**src/rtl/uart_pkg.sv**
```systemverilog
// uart_pkg: shared UART receiver state encoding, oversampling constants and parity select codes.
package uart_pkg;
  typedef enum logic [2:0] {IDLE, START, DATA, PARITY, STOP, BRK} uart_rx_state_e;
  localparam int OS_RATE = 16;
  localparam logic [3:0] OS_MID = 4'd7;
  localparam logic [3:0] OS_LAST = 4'd15;
  localparam int DATA_BITS = 8;
  localparam logic PAR_EVEN = 1'b0;
  localparam logic PAR_ODD = 1'b1;
endpackage

```
**src/rtl/uart_rx_if.sv**
```systemverilog
// uart_rx_if: serial input, parity select and received-byte outputs of the UART receiver.
interface uart_rx_if;
  logic rx_in;
  logic p_sel;
  logic [7:0] data;
  logic rx_valid;
  logic parity_err;
  logic frame_err;
  logic busy;
  modport master (output rx_in, p_sel, input data, rx_valid, parity_err, frame_err, busy);
  modport slave (input rx_in, p_sel, output data, rx_valid, parity_err, frame_err, busy);
endinterface

```
**src/rtl/uart_rx_os_tick.sv**
```systemverilog
// uart_rx_os_tick: free-running OS_DIV divider with synchronous clear, pulsing os_tick at wrap.
module uart_rx_os_tick #(
  parameter int OS_DIV = 27,
  parameter int OS_W = 8
) (
  input  logic clk,
  input  logic reset,
  input  logic clr,
  output logic os_tick
);
  localparam logic [OS_W-1:0] LAST = OS_W'(OS_DIV - 1);
  logic [OS_W-1:0] cnt;
  assign os_tick = cnt == LAST;
  always_ff @(posedge clk) begin
    if (reset || clr || os_tick) cnt <= '0;
    else cnt <= cnt + 1'b1;
  end
endmodule

```
**src/rtl/uart_rx.sv**
```systemverilog
// uart_rx: 16x oversampled UART receiver for start + 8 data + parity + stop frames.
module uart_rx
  import uart_pkg::*;
#(
  parameter int OS_DIV = 27,
  parameter int OS_W = 8
) (
  input logic clk,
  input logic reset,
  uart_rx_if.slave bus
);
  localparam logic [2:0] S_IDLE = IDLE;
  localparam logic [2:0] S_START = START;
  localparam logic [2:0] S_DATA = DATA;
  localparam logic [2:0] S_PARITY = PARITY;
  localparam logic [2:0] S_STOP = STOP;
  localparam logic [2:0] S_BRK = BRK;
  logic rx_m, rx_s, os_tick, clr, mid, p_lat, perr;
  logic [2:0] state, bit_cnt;
  logic [3:0] tick_cnt;
  logic [DATA_BITS-1:0] shift;
  // Divider restarts at the detected falling edge so mid-bit samples line up with it.
  assign clr = state == S_IDLE && !rx_s;
  assign mid = os_tick && tick_cnt == (state == S_START ? OS_MID : OS_LAST);
  uart_rx_os_tick #(.OS_DIV(OS_DIV), .OS_W(OS_W)) u_os_tick (
    .clk(clk),
    .reset(reset),
    .clr(clr),
    .os_tick(os_tick)
  );
  always_ff @(posedge clk) begin
    if (reset) {rx_s, rx_m} <= 2'b11;
    else {rx_s, rx_m} <= {rx_m, bus.rx_in};
  end
  always_ff @(posedge clk) begin
    if (reset) begin
      state <= S_IDLE;
      tick_cnt <= '0;
      bit_cnt <= '0;
      shift <= '0;
      p_lat <= 1'b0;
      perr <= 1'b0;
      bus.data <= '0;
      bus.rx_valid <= 1'b0;
      bus.parity_err <= 1'b0;
      bus.frame_err <= 1'b0;
      bus.busy <= 1'b0;
    end else begin
      bus.rx_valid <= 1'b0;
      tick_cnt <= state == S_IDLE || mid ? 4'd0 : os_tick ? tick_cnt + 4'd1 : tick_cnt;
      case (state)
        S_IDLE: if (!rx_s) state <= S_START;
        S_START:
          if (mid) begin
            state <= rx_s ? S_IDLE : S_DATA;
            bus.busy <= !rx_s;
            if (!rx_s) p_lat <= bus.p_sel;
            bit_cnt <= '0;
          end
        S_DATA:
          if (mid) begin
            shift <= {rx_s, shift[DATA_BITS-1:1]};
            bit_cnt <= bit_cnt + 3'd1;
            if (bit_cnt == 3'(DATA_BITS - 1)) state <= S_PARITY;
          end
        S_PARITY:
          if (mid) begin
            perr <= (^shift ^ rx_s) != p_lat;
            state <= S_STOP;
          end
        S_STOP:
          if (mid) begin
            bus.data <= shift;
            bus.parity_err <= perr;
            bus.frame_err <= !rx_s;
            bus.rx_valid <= 1'b1;
            bus.busy <= !rx_s;
            state <= rx_s ? S_IDLE : S_BRK;
          end
        S_BRK:
          if (rx_s) begin
            state <= S_IDLE;
            bus.busy <= 1'b0;
          end
        default: state <= S_IDLE;
      endcase
    end
  end
endmodule

```
**src/flat_wrapper.sv**
```systemverilog
// flat-port wrapper written by rule: the top's interface ports become plain ports
module uart_rx_flat import uart_pkg::*;
#(
  parameter int OS_DIV = 27,
  parameter int OS_W = 8
)
  (clk, reset, bus_rx_in, bus_p_sel, bus_data, bus_rx_valid, bus_parity_err, bus_frame_err, bus_busy);
  uart_rx_if bus_i ();
  input logic clk;
  input logic reset;
  input wire logic [$bits(bus_i.rx_in)-1:0] bus_rx_in;
  input wire logic [$bits(bus_i.p_sel)-1:0] bus_p_sel;
  output wire logic [$bits(bus_i.data)-1:0] bus_data;
  output wire logic [$bits(bus_i.rx_valid)-1:0] bus_rx_valid;
  output wire logic [$bits(bus_i.parity_err)-1:0] bus_parity_err;
  output wire logic [$bits(bus_i.frame_err)-1:0] bus_frame_err;
  output wire logic [$bits(bus_i.busy)-1:0] bus_busy;
  assign bus_i.rx_in = bus_rx_in;
  assign bus_i.p_sel = bus_p_sel;
  assign bus_data = bus_i.data;
  assign bus_rx_valid = bus_i.rx_valid;
  assign bus_parity_err = bus_i.parity_err;
  assign bus_frame_err = bus_i.frame_err;
  assign bus_busy = bus_i.busy;
  uart_rx #(.OS_DIV(OS_DIV), .OS_W(OS_W)) u_core (.clk(clk), .reset(reset), .bus(bus_i));
endmodule
```
**config.mk**
```make
export PLATFORM = ihp-sg13g2
export DESIGN_NAME = uart_rx_flat
export DESIGN_NICKNAME = d
export VERILOG_FILES = /design/src/rtl/uart_pkg.sv /design/src/rtl/uart_rx_if.sv /design/src/rtl/uart_rx_os_tick.sv /design/src/rtl/uart_rx.sv /design/src/flat_wrapper.sv
export SDC_FILE = /design/constraint.sdc
export NUM_CORES = 1
export LEC_CHECK = 0
export BUFFER_PORTS_ARGS = -buffer_cell sg13g2_buf_2
export CAP_MARGIN = 20
export CORE_MARGIN = 25
export CORE_UTILIZATION = 38
export DETAILED_ROUTE_END_ITERATION = 7
export GPL_ROUTABILITY_DRIVEN = 0
export PLACE_DENSITY = 0.54
export SETUP_SLACK_MARGIN = 0.1
export SLEW_MARGIN = 25
export SYNTH_ARGS = -nofsm -noshare
export SYNTH_HDL_FRONTEND = slang
export SYNTH_HIERARCHICAL = 1
export SYNTH_SLANG_ARGS = --single-unit
```
**constraint.sdc**
```tcl
create_clock -name clk -period 2.4 [get_ports clk]
set_clock_uncertainty 0.05 [all_clocks]
set_input_delay 0.36 -clock clk [delete_from_list [all_inputs] [get_ports clk]]
set_output_delay 0.36 -clock clk [all_outputs]
set_load 0.005 [all_outputs]
```
**ihp-sg13g2_excerpts/config.mk**
```make
# Some lines of ihp-sg13g2/config.mk
# A value set with ?= is a default, which the design's own settings replace.
export DONT_USE_CELLS += \
sg13g2_lgcp_1 \
sg13g2_sighold \
sg13g2_slgcp_1 \
sg13g2_dfrbp_2
export IO_PLACER_V ?= Metal2
export IO_PLACER_H ?= Metal3
export MIN_ROUTING_LAYER    ?= Metal2
export MAX_ROUTING_LAYER    ?= Metal5
```
**ihp-sg13g2_excerpts/tech.lef**
```lef
# Some lines of ihp-sg13g2/lef/sg13g2_tech.lef
LAYER Metal2
  TYPE ROUTING ;
  DIRECTION VERTICAL ;
  PITCH 0.48 ;
  WIDTH 0.20 ;
END Metal2
LAYER Metal3
  TYPE ROUTING ;
  DIRECTION HORIZONTAL ;
  PITCH 0.42 ;
  WIDTH 0.20 ;
END Metal3
LAYER Metal4
  TYPE ROUTING ;
  DIRECTION VERTICAL ;
  PITCH 0.48 ;
  WIDTH 0.20 ;
END Metal4
LAYER Metal5
  TYPE ROUTING ;
  DIRECTION HORIZONTAL ;
  PITCH 0.42 ;
  WIDTH 0.20 ;
END Metal5
# Some lines of ihp-sg13g2/lef/sg13g2_stdcell.lef
SITE CoreSite
  CLASS CORE ;
  SIZE 0.48 BY 3.78 ;
END CoreSite
```
**ihp-sg13g2_excerpts/setRC.tcl**
```tcl
# Some lines of ihp-sg13g2/setRC.tcl
# kohm/um and pF/um, for estimates until the routed wires are extracted.
set_layer_rc -layer Metal2 -resistance 2.53519E-03 -capacitance 1.69121E-04
set_layer_rc -layer Metal3 -resistance 1.54329E-03 -capacitance 1.82832E-04
set_layer_rc -layer Metal4 -resistance 6.31424E-04 -capacitance 1.66454E-04
set_layer_rc -layer Metal5 -resistance 6.84051E-04 -capacitance 8.57431E-05
set_wire_rc -signal -resistance 2.07259E-03 -capacitance 1.73072E-04
set_wire_rc -clock -resistance 2.48603E-03 -capacitance 1.44812E-04
```
**ihp-sg13g2_excerpts/cells.lib**
```liberty
/* An excerpt, not the whole library; the values are those that the flow read. Cells: for some kinds
   of gate, the type with the most instances after synthesis of the first run. It also covers part
   of the worst setup path after synthesis of the first run. Some of that path's arcs have their
   delay table, with only the index points near the path's slews and loads. Of an arc's conditions,
   only those that set its delay on the path are kept. Further tables are examples, with their first
   few index points only. Everything else is left out. */
/* ihp-sg13g2/lib/sg13g2_stdcell_typ_1p20V_25C.lib */
library (sg13g2_stdcell_typ_1p20V_25C) {
  delay_model : table_lookup;
  capacitive_load_unit (1,pf);
  leakage_power_unit : "1pW";
  time_unit : "1ns";
  voltage_unit : "1V";
  nom_temperature : 25;
  nom_voltage : 1.2;
  operating_conditions (sg13g2_stdcell_typ_1p20V_25C) {
    process : 1;
    temperature : 25;
    voltage : 1.2;
  }
  lu_table_template (TIMING_DELAY_7x7ds1) {
    variable_1 : input_net_transition;
    variable_2 : total_output_net_capacitance;
  }
  power_lut_template (passive_POWER_7x1ds1) {
    variable_1 : input_transition_time;
  }
  cell (sg13g2_a21oi_1) {
    area : 9.072;
    cell_leakage_power : 114.477;
    pin (Y) {
      direction : "output";
      function : "!((A1*A2)+B1)";
    }
    pin (A1) {
      direction : "input";
      capacitance : 0.00301392;
    }
    pin (A2) {
      direction : "input";
      capacitance : 0.00304949;
    }
    pin (B1) {
      direction : "input";
      capacitance : 0.00287829;
    }
  }
  cell (sg13g2_and2_1) {
    area : 9.072;
    pin (X) {
      direction : "output";
      function : "(A*B)";
      timing () {
        related_pin : "B";
        timing_sense : positive_unate;
        timing_type : combinational;
        cell_fall (TIMING_DELAY_7x7ds1) {
          index_1 ("0.0186, 0.0966, 0.174");
          index_2 ("0.001, 0.0234");
          values ( \
            "0.0614448, 0.117965", \
            "0.0973659, 0.155017", \
            "0.120862, 0.179861" \
          );
        }
      }
    }
    pin (A) {
      direction : "input";
      capacitance : 0.00254256;
    }
    pin (B) {
      direction : "input";
      capacitance : 0.00253612;
    }
  }
  cell (sg13g2_dfrbpq_1) {
    area : 48.9888;
    cell_leakage_power : 510.516;
    pin (Q) {
      direction : "output";
      function : "IQ";
      timing () {
        related_pin : "CLK";
        timing_sense : non_unate;
        timing_type : rising_edge;
        cell_rise (TIMING_DELAY_7x7ds1) {
          index_1 ("0.0186, 0.0966");
          index_2 ("0.001, 0.0234, 0.039");
          values ( \
            "0.156312, 0.221556, 0.264872", \
            "0.193883, 0.259702, 0.303134" \
          );
        }
      }
    }
    pin (CLK) {
      direction : "input";
      capacitance : 0.00276968;
      internal_power () {
        rise_power (passive_POWER_7x1ds1) {
          index_1 ("0.0186, 0.0966, 0.174");
          values ( \
            "0.0110468, 0.0106605, 0.0106869" \
          );
        }
      }
    }
    pin (D) {
      direction : "input";
      capacitance : 0.00141962;
    }
    pin (RESET_B) {
      direction : "input";
      capacitance : 0.00508666;
    }
    ff (IQ,IQN) {
      clear : "RESET_B'";
      clocked_on : "CLK";
      next_state : "D";
    }
  }
  cell (sg13g2_mux2_1) {
    area : 18.144;
    pin (X) {
      direction : "output";
      function : "(!S*A0)+(S*A1)";
      timing () {
        related_pin : "S";
        timing_sense : negative_unate;
        timing_type : combinational;
        when : "(A0 * !A1)";
        cell_fall (TIMING_DELAY_7x7ds1) {
          index_1 ("0.0186, 0.0966, 0.174");
          index_2 ("0.001, 0.0234");
          values ( \
            "0.138607, 0.204684", \
            "0.171992, 0.237997", \
            "0.193266, 0.259153" \
          );
        }
      }
    }
    pin (A0) {
      direction : "input";
      capacitance : 0.00278055;
    }
    pin (A1) {
      direction : "input";
      capacitance : 0.00288461;
    }
    pin (S) {
      direction : "input";
      capacitance : 0.00505031;
    }
  }
  cell (sg13g2_nand2_1) {
    area : 7.2576;
    cell_leakage_power : 81.2456;
    pin (Y) {
      direction : "output";
      function : "!(A*B)";
    }
    pin (A) {
      direction : "input";
      capacitance : 0.00288593;
    }
    pin (B) {
      direction : "input";
      capacitance : 0.00297812;
    }
  }
  cell (sg13g2_nand4_1) {
    area : 10.8864;
    pin (Y) {
      direction : "output";
      function : "!(A*B*C*D)";
      timing () {
        related_pin : "B";
        timing_sense : negative_unate;
        timing_type : combinational;
        cell_fall (TIMING_DELAY_7x7ds1) {
          index_1 ("0.0966, 0.174, 0.3294, 0.6408");
          index_2 ("0.001, 0.0234, 0.039");
          values ( \
            "0.0971045, 0.281225, 0.404159", \
            "0.115536, 0.311595, 0.435433", \
            "0.142168, 0.366828, 0.495835", \
            "0.179651, 0.458491, 0.602686" \
          );
        }
      }
    }
    pin (A) {
      direction : "input";
      capacitance : 0.00287103;
    }
    pin (B) {
      direction : "input";
      capacitance : 0.00301034;
    }
    pin (C) {
      direction : "input";
      capacitance : 0.00302907;
    }
    pin (D) {
      direction : "input";
      capacitance : 0.00299934;
    }
  }
  cell (sg13g2_nor2_1) {
    area : 7.2576;
    cell_leakage_power : 82.9235;
    pin (Y) {
      direction : "output";
      function : "!(A+B)";
    }
    pin (A) {
      direction : "input";
      capacitance : 0.00304068;
    }
    pin (B) {
      direction : "input";
      capacitance : 0.00291906;
    }
  }
  cell (sg13g2_nor2b_1) {
    area : 9.072;
    pin (Y) {
      direction : "output";
      function : "!(A+!B_N)";
      timing () {
        related_pin : "B_N";
        timing_sense : positive_unate;
        timing_type : combinational;
        cell_rise (TIMING_DELAY_7x7ds1) {
          index_1 ("0.0966, 0.174, 0.3294, 0.6408");
          index_2 ("0.001, 0.0234");
          values ( \
            "0.105429, 0.236985", \
            "0.126989, 0.258726", \
            "0.15766, 0.290193", \
            "0.199678, 0.335331" \
          );
        }
      }
    }
    pin (A) {
      direction : "input";
      capacitance : 0.00292348;
    }
    pin (B_N) {
      direction : "input";
      capacitance : 0.00226593;
    }
  }
  cell (sg13g2_o21ai_1) {
    area : 9.072;
    cell_leakage_power : 126.64;
    pin (Y) {
      direction : "output";
      function : "!((A1+A2)*B1)";
    }
    pin (A1) {
      direction : "input";
      capacitance : 0.00337155;
    }
    pin (A2) {
      direction : "input";
      capacitance : 0.0033406;
    }
    pin (B1) {
      direction : "input";
      capacitance : 0.00320963;
    }
  }
}
```
# [After elaboration in Yosys (flattened, before gate mapping)]
# Index checks and enable logic that the tools add are counted.
[totals] output_inout_bits=12 input_bits=4 word_cells=75 reg_bits=42
[classes] mux=18 n_eq_ne=17 add_sub_neg=3 bitwise=3 reduce_logical=20
[op_table] op="$mux W3" n=10
[op_table] op="$pmux W3 S6" n=1
[op_table] op="$ne A2 B1 Y1 const B" n=7
[op_table] op="$eq A3 B3 Y1 const B" n=3
[op_table] op="$reduce_and A3 Y1" n=3
[op_table] op="$add A8 B1 Y8 const B" n=1
[op_table] op="$eq A8 B5 Y1 const B" n=1
[op_table] op="$reduce_xor A8 Y1" n=1
[op_table] op="$reduce_and A7 Y1" n=1
[op_table] op="$eq A3 B2 Y1 const B" n=2
[op_table] op="$pmux W3 S2" n=1
[op_table] op="$reduce_and A2 Y1" n=3
[op_table] op="$reduce_or A2 Y1" n=3
[op_table] op="$add A4 B1 Y4 const B" n=1
[op_table] op="$eq A4 B4 Y1" n=1
[op_table] op="$mux W4" n=1
[op_table] op="$reduce_bool A2 Y1" n=2
[op_table] op="$add A3 B1 Y3 const B" n=1
[op_table] op="$eq A3 B1 Y1 const B" n=1
[op_table] op="$logic_not A3 Y1" n=1
[op_table] op="$logic_or A1 B1 Y1" n=3
[op_table] op="$mux W1" n=3
[op_table] op="$logic_and A1 B1 Y1" n=2
[op_table] op="$mux W2" n=1
[op_table] op="6 further kinds" n=7

# [Depth between registers and ports, before layout]
# Gate-level depths: netlist of the first run.
[logic_depth] word_depth=6 depth_mapped=9 ltp_nobuf=7

# [By module]
# Netlist of the first run, hierarchy kept.
[by_module_without_submodules] mod="uart_rx" cells_each=198 area_each_um2=3256.8 seq_area_each_um2=1665.6 n_inst=1
[by_module_without_submodules] mod="uart_rx_os_tick" cells_each=42 area_each_um2=756.6 seq_area_each_um2=391.9 n_inst=1

# [Worst setup path after synthesis of the first run]
# Ideal clock, no wire load.
[synth_path] kind="register to register" from="register u_core.u_os_tick.cnt[3]" to="register u_core.p_lat" n_path_buf=1 required_time_ns=2.233 setup_time_ns=0.117 setup_slack_ns=0.735 stages_incl_launch_ff=9 arrival_time_ns=1.499 period_less_slack_ns=1.665 cell_sequence="dfrbpq_1 nand2_1 nor4_2 nand4_1 buf_4 nor4_1 nor2b_1 mux2_1 and2_1"
[synth_via] elab_chain_len=3
[synth_rtl] element="start: declaration" line_no="uart_rx_os_tick.sv:12" rtl="logic [OS_W-1:0] cnt;"
[synth_rtl] element="start signal: assignment" line_no="uart_rx_os_tick.sv:16" rtl="else cnt <= cnt + 1'b1;"
[synth_rtl] element="$eq A8 B5 Y1" line_no="uart_rx_os_tick.sv:13" rtl="assign os_tick = cnt == LAST;"
[synth_rtl] element="named net u_core.os_tick" line_no="uart_rx.sv:18" rtl="logic rx_m, rx_s, os_tick, clr, mid, p_lat, perr;"
[synth_rtl] element="$logic_and A1 B1 Y1" line_no="uart_rx.sv:24" rtl="assign mid = os_tick && tick_cnt == (state == S_START ? OS_MID : OS_LAST);"
[synth_rtl] element="$reduce_and A3 Y1 (no line)"
[synth_rtl] element="end signal: assignment" line_no="uart_rx.sv:57" rtl="if (!rx_s) p_lat <= bus.p_sel;"
[synth_rtl] element="end: declaration" line_no="uart_rx.sv:18"
# The timed path passes the listed nets, and every way through them passes these cells.
# A chain may end at the register's enable or synchronous reset.

# [Worst setup path after layout of the first run]
[layout_path] from="register u_core.u_os_tick.cnt[3]" to="register u_core.shift[3]"
[layout_via] elab_chain_len=3
[layout_rtl] element="$eq A8 B5 Y1" line_no="uart_rx_os_tick.sv:13"
[layout_rtl] element="named net u_core.os_tick" line_no="uart_rx.sv:18"
[layout_rtl] element="$logic_and A1 B1 Y1" line_no="uart_rx.sv:24"
[layout_rtl] element="$reduce_and A2 Y1 (no line)"
[layout_rtl] element="end signal: assignment" line_no="uart_rx.sv:62" rtl="shift <= {rx_s, shift[DATA_BITS-1:1]};"
[layout_rtl] element="end: declaration" line_no="uart_rx.sv:21" rtl="logic [DATA_BITS-1:0] shift;"
# The timed path passes the listed nets, and every way through them passes these cells.

# [Use of the excerpt's cells after synthesis of the first run]
[synth_cells_by_type] cell="dfrbpq_1" n=42 area_um2=2057.5
[synth_cells_by_type] cell="nand2_1" n=41 area_um2=297.6
[synth_cells_by_type] cell="a21oi_1" n=24 area_um2=217.7
[synth_cells_by_type] cell="nor2_1" n=17 area_um2=123.4
[synth_cells_by_type] cell="o21ai_1" n=13 area_um2=117.9
[synth_cells_by_type] cell="nand4_1" n=7 area_um2=76.2
[synth_cells_by_type] cell="nor2b_1" n=7 area_um2=63.5
[synth_cells_by_type] cell="mux2_1" n=4 area_um2=72.6
[synth_cells_by_type] cell="and2_1" n=2 area_um2=18.1
[synth_cells_by_type] cell="types not in the excerpt (24)" n=83 area_um2=968.9
[synth_cells_by_type] cell="total" n=240 area_um2=4013.5

# [Cell delays on the worst setup path before layout of the first run]
# Ideal clock, no wire load.
[synth_path_start] kind="register to register" launch_clock_arrival_ns=0.0000
[synth_path_arcs] cell="dfrbpq_1" arc="CLK -> Q" edges="rise -> rise" in_slew_ns=0.0000 fanout=5 load_cap_pF=0.0183 arc_delay_ns=0.1976
[synth_path_arcs] cell="nand2_1" arc="B -> Y" edges="rise -> fall" in_slew_ns=0.0834 fanout=4 load_cap_pF=0.0145 arc_delay_ns=0.1177
[synth_path_arcs] cell="nor4_2" arc="C -> Y" edges="fall -> rise" in_slew_ns=0.0983 fanout=9 load_cap_pF=0.0289 arc_delay_ns=0.2845
[synth_path_arcs] cell="nand4_1" arc="B -> Y" edges="rise -> fall" in_slew_ns=0.3014 fanout=1 load_cap_pF=0.0036 arc_delay_ns=0.1623
[synth_path_arcs] cell="buf_4" arc="A -> X" edges="fall -> fall" in_slew_ns=0.1129 fanout=8 load_cap_pF=0.0283 arc_delay_ns=0.1244
[synth_path_arcs] cell="nor4_1" arc="C -> Y" edges="fall -> rise" in_slew_ns=0.0392 fanout=3 load_cap_pF=0.0103 arc_delay_ns=0.2152
[synth_path_arcs] cell="nor2b_1" arc="B_N -> Y" edges="rise -> rise" in_slew_ns=0.2340 fanout=1 load_cap_pF=0.0051 arc_delay_ns=0.1630
[synth_path_arcs] cell="mux2_1" arc="S -> X" edges="rise -> fall" in_slew_ns=0.0682 fanout=1 load_cap_pF=0.0025 arc_delay_ns=0.1642
[synth_path_arcs] cell="and2_1" arc="B -> X" edges="fall -> fall" in_slew_ns=0.0339 fanout=1 load_cap_pF=0.0014 arc_delay_ns=0.0696
[synth_path_end] arrival_time_ns=1.4985 required_time_ns=2.2333 setup_slack_ns=0.7348

==> key figures, run 1 <==
Finish
  • Share of cells above drive strength 1: 0.104
  • Layout net count: 309
  • Layout Cells excl Fill: 309
  • Post-route cell area: 4540 µm²
  • Layout area overhead: 13.1%
  • Ant. Diodes: 0

STA
  • Fmax: 561 MHz
  • Final period utilization: 0.742
  • Max-fanout violation count: 0
  • Worst-Margin Slew: between 0.3 and 0.4 ns
  • Setup Viol. Count Final: 0
  • RSZ-0062 raised after global routing: false
  • Minimum clock period: 1.78 ns
  • Slew margin rel.: 0.860
  • Final TNS setup: 0 ns
  • Final Hold Viols: 0
  • Max-slew violation count: 0

Route
  • Drt first pass iters: 4
  • Vias/cell: 5.48
  • ANT nets after route: 0
  • Post-route DRC: 0
  • Wirelength per Cell: 20.5 µm
  • DR iter-0 viols: 73
  • Total number of vias: about 1700
  • DRT Wirelength: between 6000 and 7000 µm

CTS
  • Cts hold-fix bufs: 0
  • CTS max path bufs: 2
  • Root Buffer: buf_4
  • CTS tree: built
  • CTS buffer count: 9
  • Setup bufs post-CTS: 0
  • Post_cts resized: 0
  • H-tree Lvls: 3
  • Clk slew on worst S/H paths: 0.05 ns
  • Clock Latency Late Sink: 0.23 ns
  • Num Clock Sinks: 42

Synthesis
  • Mean Syn Cell Area: 16.7 µm²
  • Cell count after synthesis: 240
  • Seq/Total Area, Yosys: 0.513
  • Yosys cell types: 33
  • Ys Warns: 5
  • #FFs+latches synth: 42
  • Mapped Area: 4010 µm²

Power
  • Final total power: around 1.3 mW
  • Share of total power in combinational logic: 0.030
  • P_sw: 0.203 mW
  • Leakage: 354 nW
  • Pint: 1.11 mW
  • Clock share of power: 0.242
  • Sw Ratio: 0.155
  • Peak VDD IR: roughly 3.5 mV
  • Power density over cell area: 289 nW/µm²
  • Sequential fraction of design power: 0.728

Global route
  • First-pass GRT wire length: 10400 µm
  • GRT Util Overall: 0.0388
  • Number of global-route vias before repair: 1756
  • Largest net degree at the start of global routing: 9
  • Initial antenna violation count: 0
  • Global route overflow: 0

Floorplanning
  • Tapcell Cnt: 0
  • Die X: 153 µm
  • Die height: 153 µm
  • Die ar.: 23300 µm²
  • Row count: 26
  • Placeable Area: between 10000 and 15000 µm²
  • Initial Utilization: 0.399
  • IO Pins: 16

Worst setup path
  • WP data arrival: 1.83 ns
  • CP Launch Type: flop
  • Reg2Reg Depth: 7
  • Critical path endpoint category: flop
  • Worst endpoint required time: 2.45 ns
  • Worst Path Max Fanout: 6
  • Worst Setup Path Type: flop to flop
  • Reg2reg start: u_core/u_os_tick/cnt[3]
  • FF-to-FF setup slack: slightly above 0.6 ns
  • R2r endpoint: u_core/shift[3]

Worst hold path
  • Hold Startpoint: u_core/rx_m
  • Hold Path End: u_core/rx_s
  • Hold WC Path Type: flop to flop
  • Hold depth: 1

Place
  • Placed cell area: 4380 µm²
  • HPWL after DPL: 4680 µm
  • # port buffers: 15
  • Placed insts: 294

Status
  • Status: finished, final reports clean

Job
  • Max cap viols: 0
-- registers in the layout (all words and copies together) (netlist names) --
register / flops
u_core/u_os_tick/cnt: 8
u_core/rx_s: 1
u_core/tick_cnt: 4
u_core/bit_cnt: 3
u_core/bus.rx_valid: 1
u_core/state: 3
u_core/bus.frame_err: 1
u_core/rx_m: 1
u_core/bus.data: 8
u_core/bus.busy: 1
u_core/perr: 1
u_core/p_lat: 1
u_core/bus.parity_err: 1
u_core/shift: 8
-- power groups by stage --
stage          clock network (mW)  logic (mW)  registers (mW)
3_5_place_dp                    0      0.0390           0.966
2_1_floorplan                   0      0.0350           0.965
5_1_grt                     0.364      0.0455           0.952
4_1_cts                     0.333      0.0391           0.953
3_3_place_gp                    0      0.0395           0.966
6_report                    0.317      0.0398           0.953
-- synth_stat cells, drive strengths merged --
cell	n	share of area
nor4	6	0.024
nand3	5	0.011
nor3	6	0.014
xor2	4	0.014
a21o	4	0.013
inv	5	0.0068
buf	15	0.041
nor2b	7	0.016
a21oi	24	0.054
a221oi	4	0.014
or3	4	0.013
nand3b	1	0.0032
or4	2	0.0072
mux2	4	0.018
and4	1	0.0036
nand2	42	0.077
nor2	19	0.036
xnor2	11	0.040
o21ai	13	0.029
or2	6	0.014
tiehi	2	0.0036
nand4	7	0.019
nand2b	4	0.010
and2	2	0.0045
dfrbpq	42	0.51
-- area by class of cell --
cell class	count	area, µm²
clock buffers	9	131
clock inverters	6	32.7
fillers	623	5510
inverters	5	27.2
multi-input cells	176	1750
flip-flops and latches	42	2060
tie cells	42	305
repair buffers	29	238
-- cell usage in the layout, fill, tap and decap left out, drive strengths merged, types with 5 or more instances in the layout --
| cell | n |
|---|---|
| dfrbpq | 42 |
| tiehi | 42 |
| nand2 | 42 |
| buf | 38 |
| a21oi | 24 |
| nor2 | 19 |
| o21ai | 13 |
| inv | 11 |
| xnor2 | 11 |
| nand4 | 7 |
| nor2b | 7 |
| or2 | 6 |
| nor3 | 6 |
| nor4 | 6 |
| nand3 | 5 |
-- metrics by stage --
step	utilization	hold WS [ns]	setup slack [ns]
CTS	0.452	0.236	0.618
global route	0.452	0.220	0.435
detailed placement	0.436	0.225	0.629
floorplan	-	0.216	0.735
finish	0.452	0.243	0.618
global placement	0.436	0.222	0.649
-- critical path, stage by stage, from the launching register on --
cell and delay [ns]:
dfrbpq_1 0.23, nand2_1 0.14, nor4_2 0.17, nand4_1 0.35
nor4_2 0.32, buf_1 0.22, nand2_1 0.08, a21oi_1 0.09
-- cells by family after synthesis --
| kind of cell | after synthesis | synth area share |
|---|---|---|
| compound gates | 45 | 0.111 |
| simple gates | 112 | 0.253 |
| flops | 42 | 0.513 |
| other cells | 2 | 0.00362 |
| buf+inv | 20 | 0.0479 |
| mux | 4 | 0.0181 |
| xor+xnor | 15 | 0.0542 |
-- worst max-delay path by stage --
| stage | endpoint | startpoint | slack [ns] | cells after the start |
|---|---|---|---|---|
| detailed placement | u_core/p_lat | u_core/u_os_tick/cnt[3] | 0.63 | 7 |
| floorplan | u_core/p_lat | u_core/u_os_tick/cnt[3] | 0.73 | 8 |
| global route | u_core/shift[3] | u_core/u_os_tick/cnt[3] | 0.43 | 7 |
| global placement | u_core/p_lat | u_core/u_os_tick/cnt[3] | 0.65 | 7 |
| finish | u_core/shift[3] | u_core/u_os_tick/cnt[3] | 0.62 | 7 |
| CTS | u_core/p_lat | u_core/u_os_tick/cnt[3] | 0.62 | 7 |
-- per-layer routing --
metal / vias to the layer above / GRT usage / share of wire / wire length (µm)
Metal5: - / 0 / 0 / 0
Metal4: 0 / 0 / 0.0090 / 57
Metal3: 16 / 0.0630 / 0.45 / 2860
Metal2: 732 / 0.0955 / 0.54 / 3420
Metal1: 945 / - / - / -
No activity file was read; power rests on OpenSTA's default activity.
==> inputs of run 2 (changes only) <==
ABC_AREA = 1   (was not set)
clock period = 1.73 ns   (was 2.4 ns; I/O delays follow)
==> run 2 against run 1 <==
Compared with the run above:
- via count down 3.0%
- flip-flop and latch count unchanged
- routed wire length down 9.6%
- critical path depth up 5
- clock power up 36%
- combinational power up 84%
- non-clock buffer count up 3
- setup slack worse by 0.35 ns
- register-to-register slack worse by 0.35 ns
- first-iteration DRC count up 36%
- sequential power up 40%
- global-route usage down 0.078 points
- largest cell class unchanged
- highest routed layer unchanged
==> key figures, run 2 <==
Synthesis
  • #FFs+latches synth: 42 (unchanged)
  • Yosys top cell by area: dfrbpq_1 (unchanged)
  • Yosys cell types: 29 (was 33)
  • Share of the synthesized area in the top cell type: 0.548 (was 0.513)
  • Mapped Area: 3750 µm² (was 4010 µm²)
  • Ys Warns: 5 (unchanged)
  • Mean Syn Cell Area: 15.8 µm² (was 16.7 µm²)
  • Predominant post-synthesis flop cell: dfrbpq_1 (unchanged)
  • Seq/Total Area, Yosys: 0.548 (was 0.513)
  • Post-synth top cells: dfrbpq_1, a21oi_1, inv_1 (was dfrbpq_1, nand2_1, a21oi_1)
  • Library cell with the highest instance count after synthesis: dfrbpq_1 (unchanged)
  • Cell count after synthesis: 238 (was 240)
  • Area contributors post-synth: dfrbpq_1, a21oi_1, o21ai_1, nor2_1, nand2_1 (was dfrbpq_1, nand2_1, a21oi_1, xnor2_1, nor2_1)

Global route
  • Global route overflow: 0 (unchanged)
  • Largest net degree at the start of global routing: 9 (unchanged)
  • GRT Util Overall: 0.0380 (was 0.0388)
  • Initial antenna violation count: 0 (unchanged)
  • Number of global-route vias before repair: 1648 (was 1756)
  • First-pass GRT wire length: 9280 µm (was 10400 µm)

Route
  • DRT Wirelength: 5730 µm (was 6340 µm)
  • Wirelength per Cell: 17.9 µm (was 20.5 µm)
  • Wire length on Metal4: 99 µm (was 57 µm)
  • DR iter-0 viols: 99 (was 73)
  • Metal2 WL: 2950 µm (was 3420 µm)
  • Vias/cell: 5.12 (was 5.48)
  • Drt first pass iters: 4 (unchanged)
  • Metal3 wire length: 2690 µm (was 2860 µm)
  • ANT nets after route: 0 (unchanged)
  • Post-route DRC: 0 (unchanged)
  • Total number of vias: 1643 (was 1693)

STA
  • Final TNS setup: 0 ns (unchanged)
  • Final worst slack: 0.270 ns (was 0.618 ns)
  • Worst-Margin Slew: 0.178 ns (was 0.350 ns)
  • Final period utilization: 0.844 (was 0.742)
  • RSZ-0062 raised after global routing: false (unchanged)
  • Final Hold Viols: 0 (unchanged)
  • Fmax: 685 MHz (was 561 MHz)
  • Setup Viol. Count Final: 0 (unchanged)
  • Max-fanout violation count: 0 (unchanged)
  • Slew margin rel.: 0.929 (was 0.860)
  • Max-slew violation count: 0 (unchanged)
  • Minimum clock period: 1.46 ns (was 1.78 ns)

Floorplanning
  • Tapcell Cnt: 0 (unchanged)
  • Die X: 149 µm (was 153 µm)
  • Die height: 149 µm (was 153 µm)
  • Die ar.: 22300 µm² (was 23300 µm²)
  • IO Pins: 16 (unchanged)
  • Initial Utilization: 0.402 (was 0.399)
  • Row count: 25 (was 26)
  • Placeable Area: 9340 µm² (was 10000 µm²)

CTS
  • CTS max path bufs: 2 (unchanged)
  • CTS buffer count: 9 (unchanged)
  • Clock Latency Late Sink: 0.23 ns (about the same)
  • CTS tree: built (unchanged)
  • Clk slew on worst S/H paths: 0.04 ns (was 0.05 ns)
  • Num Clock Sinks: 42 (unchanged)
  • Cts hold-fix bufs: 0 (unchanged)
  • H-tree Lvls: 3 (unchanged)
  • Root Buffer: buf_4 (unchanged)

Place
  • # port buffers: 15 (unchanged)
  • Dpl ws: 0.155 ns (was 0.629 ns)
  • HPWL after DPL: 4410 µm (was 4680 µm)

Job
  • Max cap viols: 0 (unchanged)

Power
  • Final total power: 1.84 mW (was 1.31 mW)
  • Peak VDD IR: 2.92 mV (was 3.46 mV)
  • Power density over cell area: 414 nW/µm² (was 289 nW/µm²)
  • Leakage: 319 nW (was 354 nW)

Worst setup path
  • FF-to-FF setup slack: 0.27 ns (was 0.62 ns)
  • R2r endpoint: u_core/bus.data[6] (was u_core/shift[3])
  • CP startpoint: u_core/u_os_tick/cnt[3] (unchanged)
  • WP data arrival: 1.51 ns (was 1.83 ns)
  • Slowest stage delay, CP: 0.21 ns (was 0.35 ns)
  • Reg2Reg Depth: 12 (was 7)
  • Worst Path Max Fanout: 8 (was 6)
  • Critical path endpoint category: flop (unchanged)
  • Reg2reg start: u_core/u_os_tick/cnt[3] (unchanged)
  • Worst Setup Path Type: flop to flop (unchanged)
  • CP Launch Type: flop (unchanged)
  • Critical path's slowest cell: dfrbpq_2 (was nand4_1)
  • Worst setup path end: u_core/bus.data[6] (was u_core/shift[3])
  • Worst endpoint required time: 1.78 ns (was 2.45 ns)
  • Crit-path cells: nand2_2 -> inv_2 -> nand2_2 -> nor2_2 -> nand3_1 -> nor2_2 -> nand4_1 -> buf_2 -> inv_4 -> buf_2 -> o21ai_1 -> a21oi_1 (was nand2_1 -> nor4_2 -> nand4_1 -> nor4_2 -> buf_1 -> nand2_1 -> a21oi_1)

Finish
  • Share of cells above drive strength 1: 0.156 (was 0.104)
  • Largest registers: u_core/bus.data x8, u_core/shift x8, u_core/u_os_tick/cnt x8 (unchanged)
  • Commonest cells after routing, fill and taps aside: tiehi, dfrbpq_1, inv_1 (was dfrbpq_1, tiehi, nand2_1)
  • Final-layout fill cell count: 588 (was 623)
  • Layout net count: 321 (was 309)
  • Most common cell after layout, fill and taps aside: tiehi
  • Ant. Diodes: 0 (unchanged)
  • Layout area overhead: 18.1% (was 13.1%)
  • Post-layout util: 0.474 (was 0.452)

Worst hold path
  • Hold WC Path Type: input port to flop (was flop to flop)

Status
  • Status: finished, final reports clean (unchanged)
## run 2: cell types whose count changed after synthesis, moves of 4 or more
cell	previous run	this run
nand3_1	5	12
a21o_1	4	0
nand2_1	41	23
a221oi_1	4	0
buf_1	7	1
a21oi_1	24	30
inv_1	5	30
nor2_1	17	24
xnor2_1	11	6
o21ai_1	13	24
or2_1	6	2
mux2_1	4	0
nand4_1	7	2
## run 2: worst min path at each step
stage	from	endpoint	slack, ns	depth (start not counted)
CTS	bus_rx_in	u_core/rx_m	0.13	2
global route	bus_rx_in	u_core/rx_m	0.13	2
detailed placement	u_core/rx_m	u_core/rx_s	0.21	1
global placement	u_core/rx_m	u_core/rx_s	0.20	1
finish	bus_rx_in	u_core/rx_m	0.14	2
floorplan	u_core/rx_m	u_core/rx_s	0.20	1
## run 2: routing by layer
metal   vias up  track usage  part of all wire
Metal1      931            -                 -
Metal2      687       0.0894              0.51
Metal3       25       0.0651              0.47
Metal4        0            0             0.017
Metal5        -            0                 0
## run 2: kinds of logic (layout without fill, tap and decap cells)
family	after synthesis	in the layout	share of synthesized area
other cells	2	42	0.00387
xor+xnor	8	8	0.0309
buf+inv	37	80	0.0662
flops	42	42	0.548
simple gates	92	92	0.209
compound gates	57	57	0.141
## run 2: cell type report
type                            count  area, µm²  share of cell area
Sequential cell                    42       2060               0.465
Timing Repair Buffer               32        274              0.0618
Clock inverter                      6       32.7             0.00737
Inverter                           33        192              0.0434
Clock buffer                        9        131              0.0295
Multi-Input combinational cell    157       1440               0.324
Tie cell                           42        305              0.0688
## run 2: stage by stage
step | cell area [µm²] | cells | hold WS, ns
floorplan | 4040 | 278 | 0.203
global placement | 4190 | 299 | 0.204
detailed placement | 4190 | 299 | 0.211
CTS | 4360 | 314 | 0.127
global route | 4430 | 321 | 0.128
finish | 4430 | 321 | 0.138
## run 2: worst max-delay path, delay by kind of cell (launching register included)
kind            cells  cell delay, ns
flops               1            0.21
simple gates        6            0.60
buf+inv             4            0.31
compound gates      2            0.16
## run 2: what timing repair did
action,in CTS,in global routing
setup buffers,0,7
endpoints found under the setup margin,0,22
resized for setup,0,10
## run 2: report_power, final
group | total, mW | switching, mW | internal, mW
registers | 1.33 | 0.00971 | 1.32
clock network | 0.430 | 0.228 | 0.202
logic | 0.0731 | 0.0509 | 0.0222
total | 1.83 | 0.289 | 1.55
==> inputs of run 3 (changes only) <==
clock period = 1.4 ns   (was 1.73 ns; I/O delays follow)
==> run 3 against run 2 <==
Compared with the run above:
- count of clock-buffer cells in the layout up 1
- worst hold slack worse by 0.054 ns
- setup slack worse by 0.25 ns
- non-clock buffer count up 31
- largest cell class unchanged
- first-iteration DRC count up 18%
- cell area up 10%
- flip-flop and latch count unchanged
- routed wire length up 12%
- clock power up 28%
==> key figures, run 3 (synthesis results as in run 2) <==
Status
  • Status: finished, final reports clean (unchanged)

Finish
  • Final-layout fill cell count: 565 (was 588)
  • Reg area: 2070 µm² (was 2060 µm²)
  • Commonest cells after routing, fill and taps aside: tiehi, buf_1, dfrbpq_1 (was tiehi, dfrbpq_1, inv_1)
  • Layout area overhead: 30.2% (was 18.1%)
  • Ant. Diodes: 0 (unchanged)
  • Largest registers: u_core/bus.data x8, u_core/shift x8, u_core/u_os_tick/cnt x8 (unchanged)
  • Layout Cells excl Fill: 353 (was 321)
  • Post-layout util: 0.523 (was 0.474)
  • Share of cells above drive strength 1: 0.235 (was 0.156)
  • Area of the multi-input gates: 1520 µm² (was 1440 µm²)
  • Layout net count: 352 (was 321)
  • Most common cell after layout, fill and taps aside: tiehi (unchanged)
  • Post-route cell area: 4890 µm² (was 4430 µm²)

CTS
  • Num Clock Sinks: 42 (unchanged)
  • CTS max path bufs: 2 (unchanged)
  • Clk slew on worst S/H paths: 0.05 ns (was 0.04 ns)
  • CTS buffer count: 9 (unchanged)
  • H-tree Lvls: 3 (unchanged)
  • Clock Latency Late Sink: 0.24 ns (was 0.23 ns)
  • Root Buffer: buf_4 (unchanged)
  • CTS tree: built (unchanged)

Worst setup path
  • CP Launch Type: flop (unchanged)
  • Bufs and invs on worst path: 4 (unchanged)
  • Cell family with the largest share of critical-path delay: simple AND/OR/NAND/NOR gates (unchanged)
  • Critical path's slowest cell: dfrbpq_2 (unchanged)
  • Worst Path Max Fanout: 5 (was 8)
  • Worst Setup Path Type: flop to flop (unchanged)
  • Crit-path cells: nand2_2 -> inv_2 -> nand2_2 -> nor2_2 -> nand3_1 -> nor2_2 -> nand4_1 -> buf_2 -> inv_8 -> buf_8 -> o21ai_1 -> a21oi_1 (was nand2_2 -> inv_2 -> nand2_2 -> nor2_2 -> nand3_1 -> nor2_2 -> nand4_1 -> buf_2 -> inv_4 -> buf_2 -> o21ai_1 -> a21oi_1)
  • Worst endpoint required time: 1.45 ns (was 1.78 ns)
  • WP data arrival: 1.43 ns (was 1.51 ns)
  • Critical path endpoint category: flop (unchanged)
  • Slowest stage delay, CP: 0.20 ns (was 0.21 ns)

Route
  • Vias/cell: 4.98 (was 5.12)
  • Drt first pass iters: 4 (unchanged)
  • Metal2 WL: 3420 µm (was 2950 µm)
  • Total number of vias: 1758 (was 1643)
  • Metal3 wire length: 2850 µm (was 2690 µm)
  • ANT nets after route: 0 (unchanged)
  • Post-route DRC: 0 (unchanged)
  • DRT Wirelength: 6450 µm (was 5730 µm)
  • DR iter-0 viols: 117 (was 99)
  • Wirelength per Cell: 18.3 µm (was 17.9 µm)
  • Wire length on Metal4: 176 µm (was 99 µm)

Worst hold path
  • Hold WC Path Type: input port to flop (unchanged)

Place
  • Placed insts: 306 (was 299)
  • Dpl ws: 0.0181 ns (was 0.155 ns)
  • HPWL after DPL: 4390 µm (was 4410 µm)
  • Placed cell area: 4310 µm² (was 4190 µm²)
  • # port buffers: 15 (unchanged)

Floorplanning
  • Die ar.: 22300 µm² (unchanged)
  • Initial Utilization: 0.402 (unchanged)
  • IO Pins: 16 (unchanged)
  • Die X: 149 µm (unchanged)
  • Tapcell Cnt: 0 (unchanged)
  • Row count: 25 (unchanged)
  • Placeable Area: 9340 µm² (unchanged)
  • Die height: 149 µm (unchanged)

STA
  • Minimum clock period: 1.38 ns (was 1.46 ns)
  • Slew margin rel.: 0.927 (was 0.929)
  • Final Hold Viols: 0 (unchanged)
  • Max-fanout violation count: 0 (unchanged)
  • Setup Viol. Count Final: 0 (unchanged)
  • Fmax: 726 MHz (was 685 MHz)
  • Max-slew violation count: 0 (unchanged)
  • Worst-Margin Slew: 0.184 ns (was 0.178 ns)
  • RSZ-0062 raised after global routing: true (was false)
  • Final period utilization: 0.984 (was 0.844)
  • Final worst slack: 0.0227 ns (was 0.270 ns)
  • Final TNS setup: 0 ns (unchanged)

Global route
  • Number of global-route vias before repair: 1773 (was 1648)
  • Global route overflow: 0 (unchanged)
  • Initial antenna violation count: 0 (unchanged)
  • First-pass GRT wire length: 10200 µm (was 9280 µm)
  • GRT Util Overall: 0.0417 (was 0.0380)
  • Largest net degree at the start of global routing: 9 (unchanged)

Power
  • Peak VDD IR: 6.50 mV (was 2.92 mV)
  • Leakage: 297 nW (was 319 nW)
  • Power density over cell area: 471 nW/µm² (was 414 nW/µm²)

Job
  • Max cap viols: 0 (unchanged)
==> run 3: cell types whose count changed in the layout (fill, tap and decap cells not counted), sizes merged <==
cell  before  now
buf       41   73
==> run 3: what timing repair did <==
action / CTS / global route
hold buffers: 0 / 0
endpoints found under the setup margin: 26 / 31
gates resized for setup: 14 / 27
pin swaps: 8 / 9
cloned: 0 / 0
setup buffers: 21 / 10
==> run 3: cell type report <==
| type | count | share of cell area |
|---|---|---|
| clock buffer | 10 | 0.0282 |
| clock inverter | 6 | 0.00668 |
| inverter | 33 | 0.0423 |
| multi-input combinational | 157 | 0.311 |
| sequential | 42 | 0.423 |
| tie | 42 | 0.0624 |
| timing repair buffer | 63 | 0.126 |
==> run 3: per-stage QoR <==
step | power [mW] | hold slack, ns
final | 2.30 | 0.0834
after global routing | 2.40 | 0.0531
after CTS | 2.32 | 0.0713
after detailed placement | 1.76 | 0.205
after global placement | 1.76 | 0.207
after floorplan | 1.73 | 0.203
==> run 3: layer usage <==
layer / track usage / up-vias / share of wire
Metal1: - / 988 / -
Metal2: 0.0975 / 738 / 0.53
Metal5: 0 / - / 0
Metal3: 0.0715 / 32 / 0.44
Metal4: 0.000835 / 0 / 0.027
==> run 3: worst paths after layout <==
| check | to | cells past startpoint | slack (ns) | startpoint |
|---|---|---|---|---|
| min reg2reg | u_core/rx_s | 1 | 0.21 | u_core/rx_m |
| max reg2reg | u_core/bus.data[7] | 12 | 0.02 | u_core/u_os_tick/cnt[4] |
| max | u_core/bus.data[7] | 12 | 0.02 | u_core/u_os_tick/cnt[4] |
| min | u_core/rx_m | 2 | 0.08 | bus_rx_in |
==> run 3: power by group <==
part	internal [mW]	total (mW)	switching, mW
combinational	0.0369	0.112	0.0747
clock	0.257	0.550	0.292
sequential	1.63	1.64	0.00808
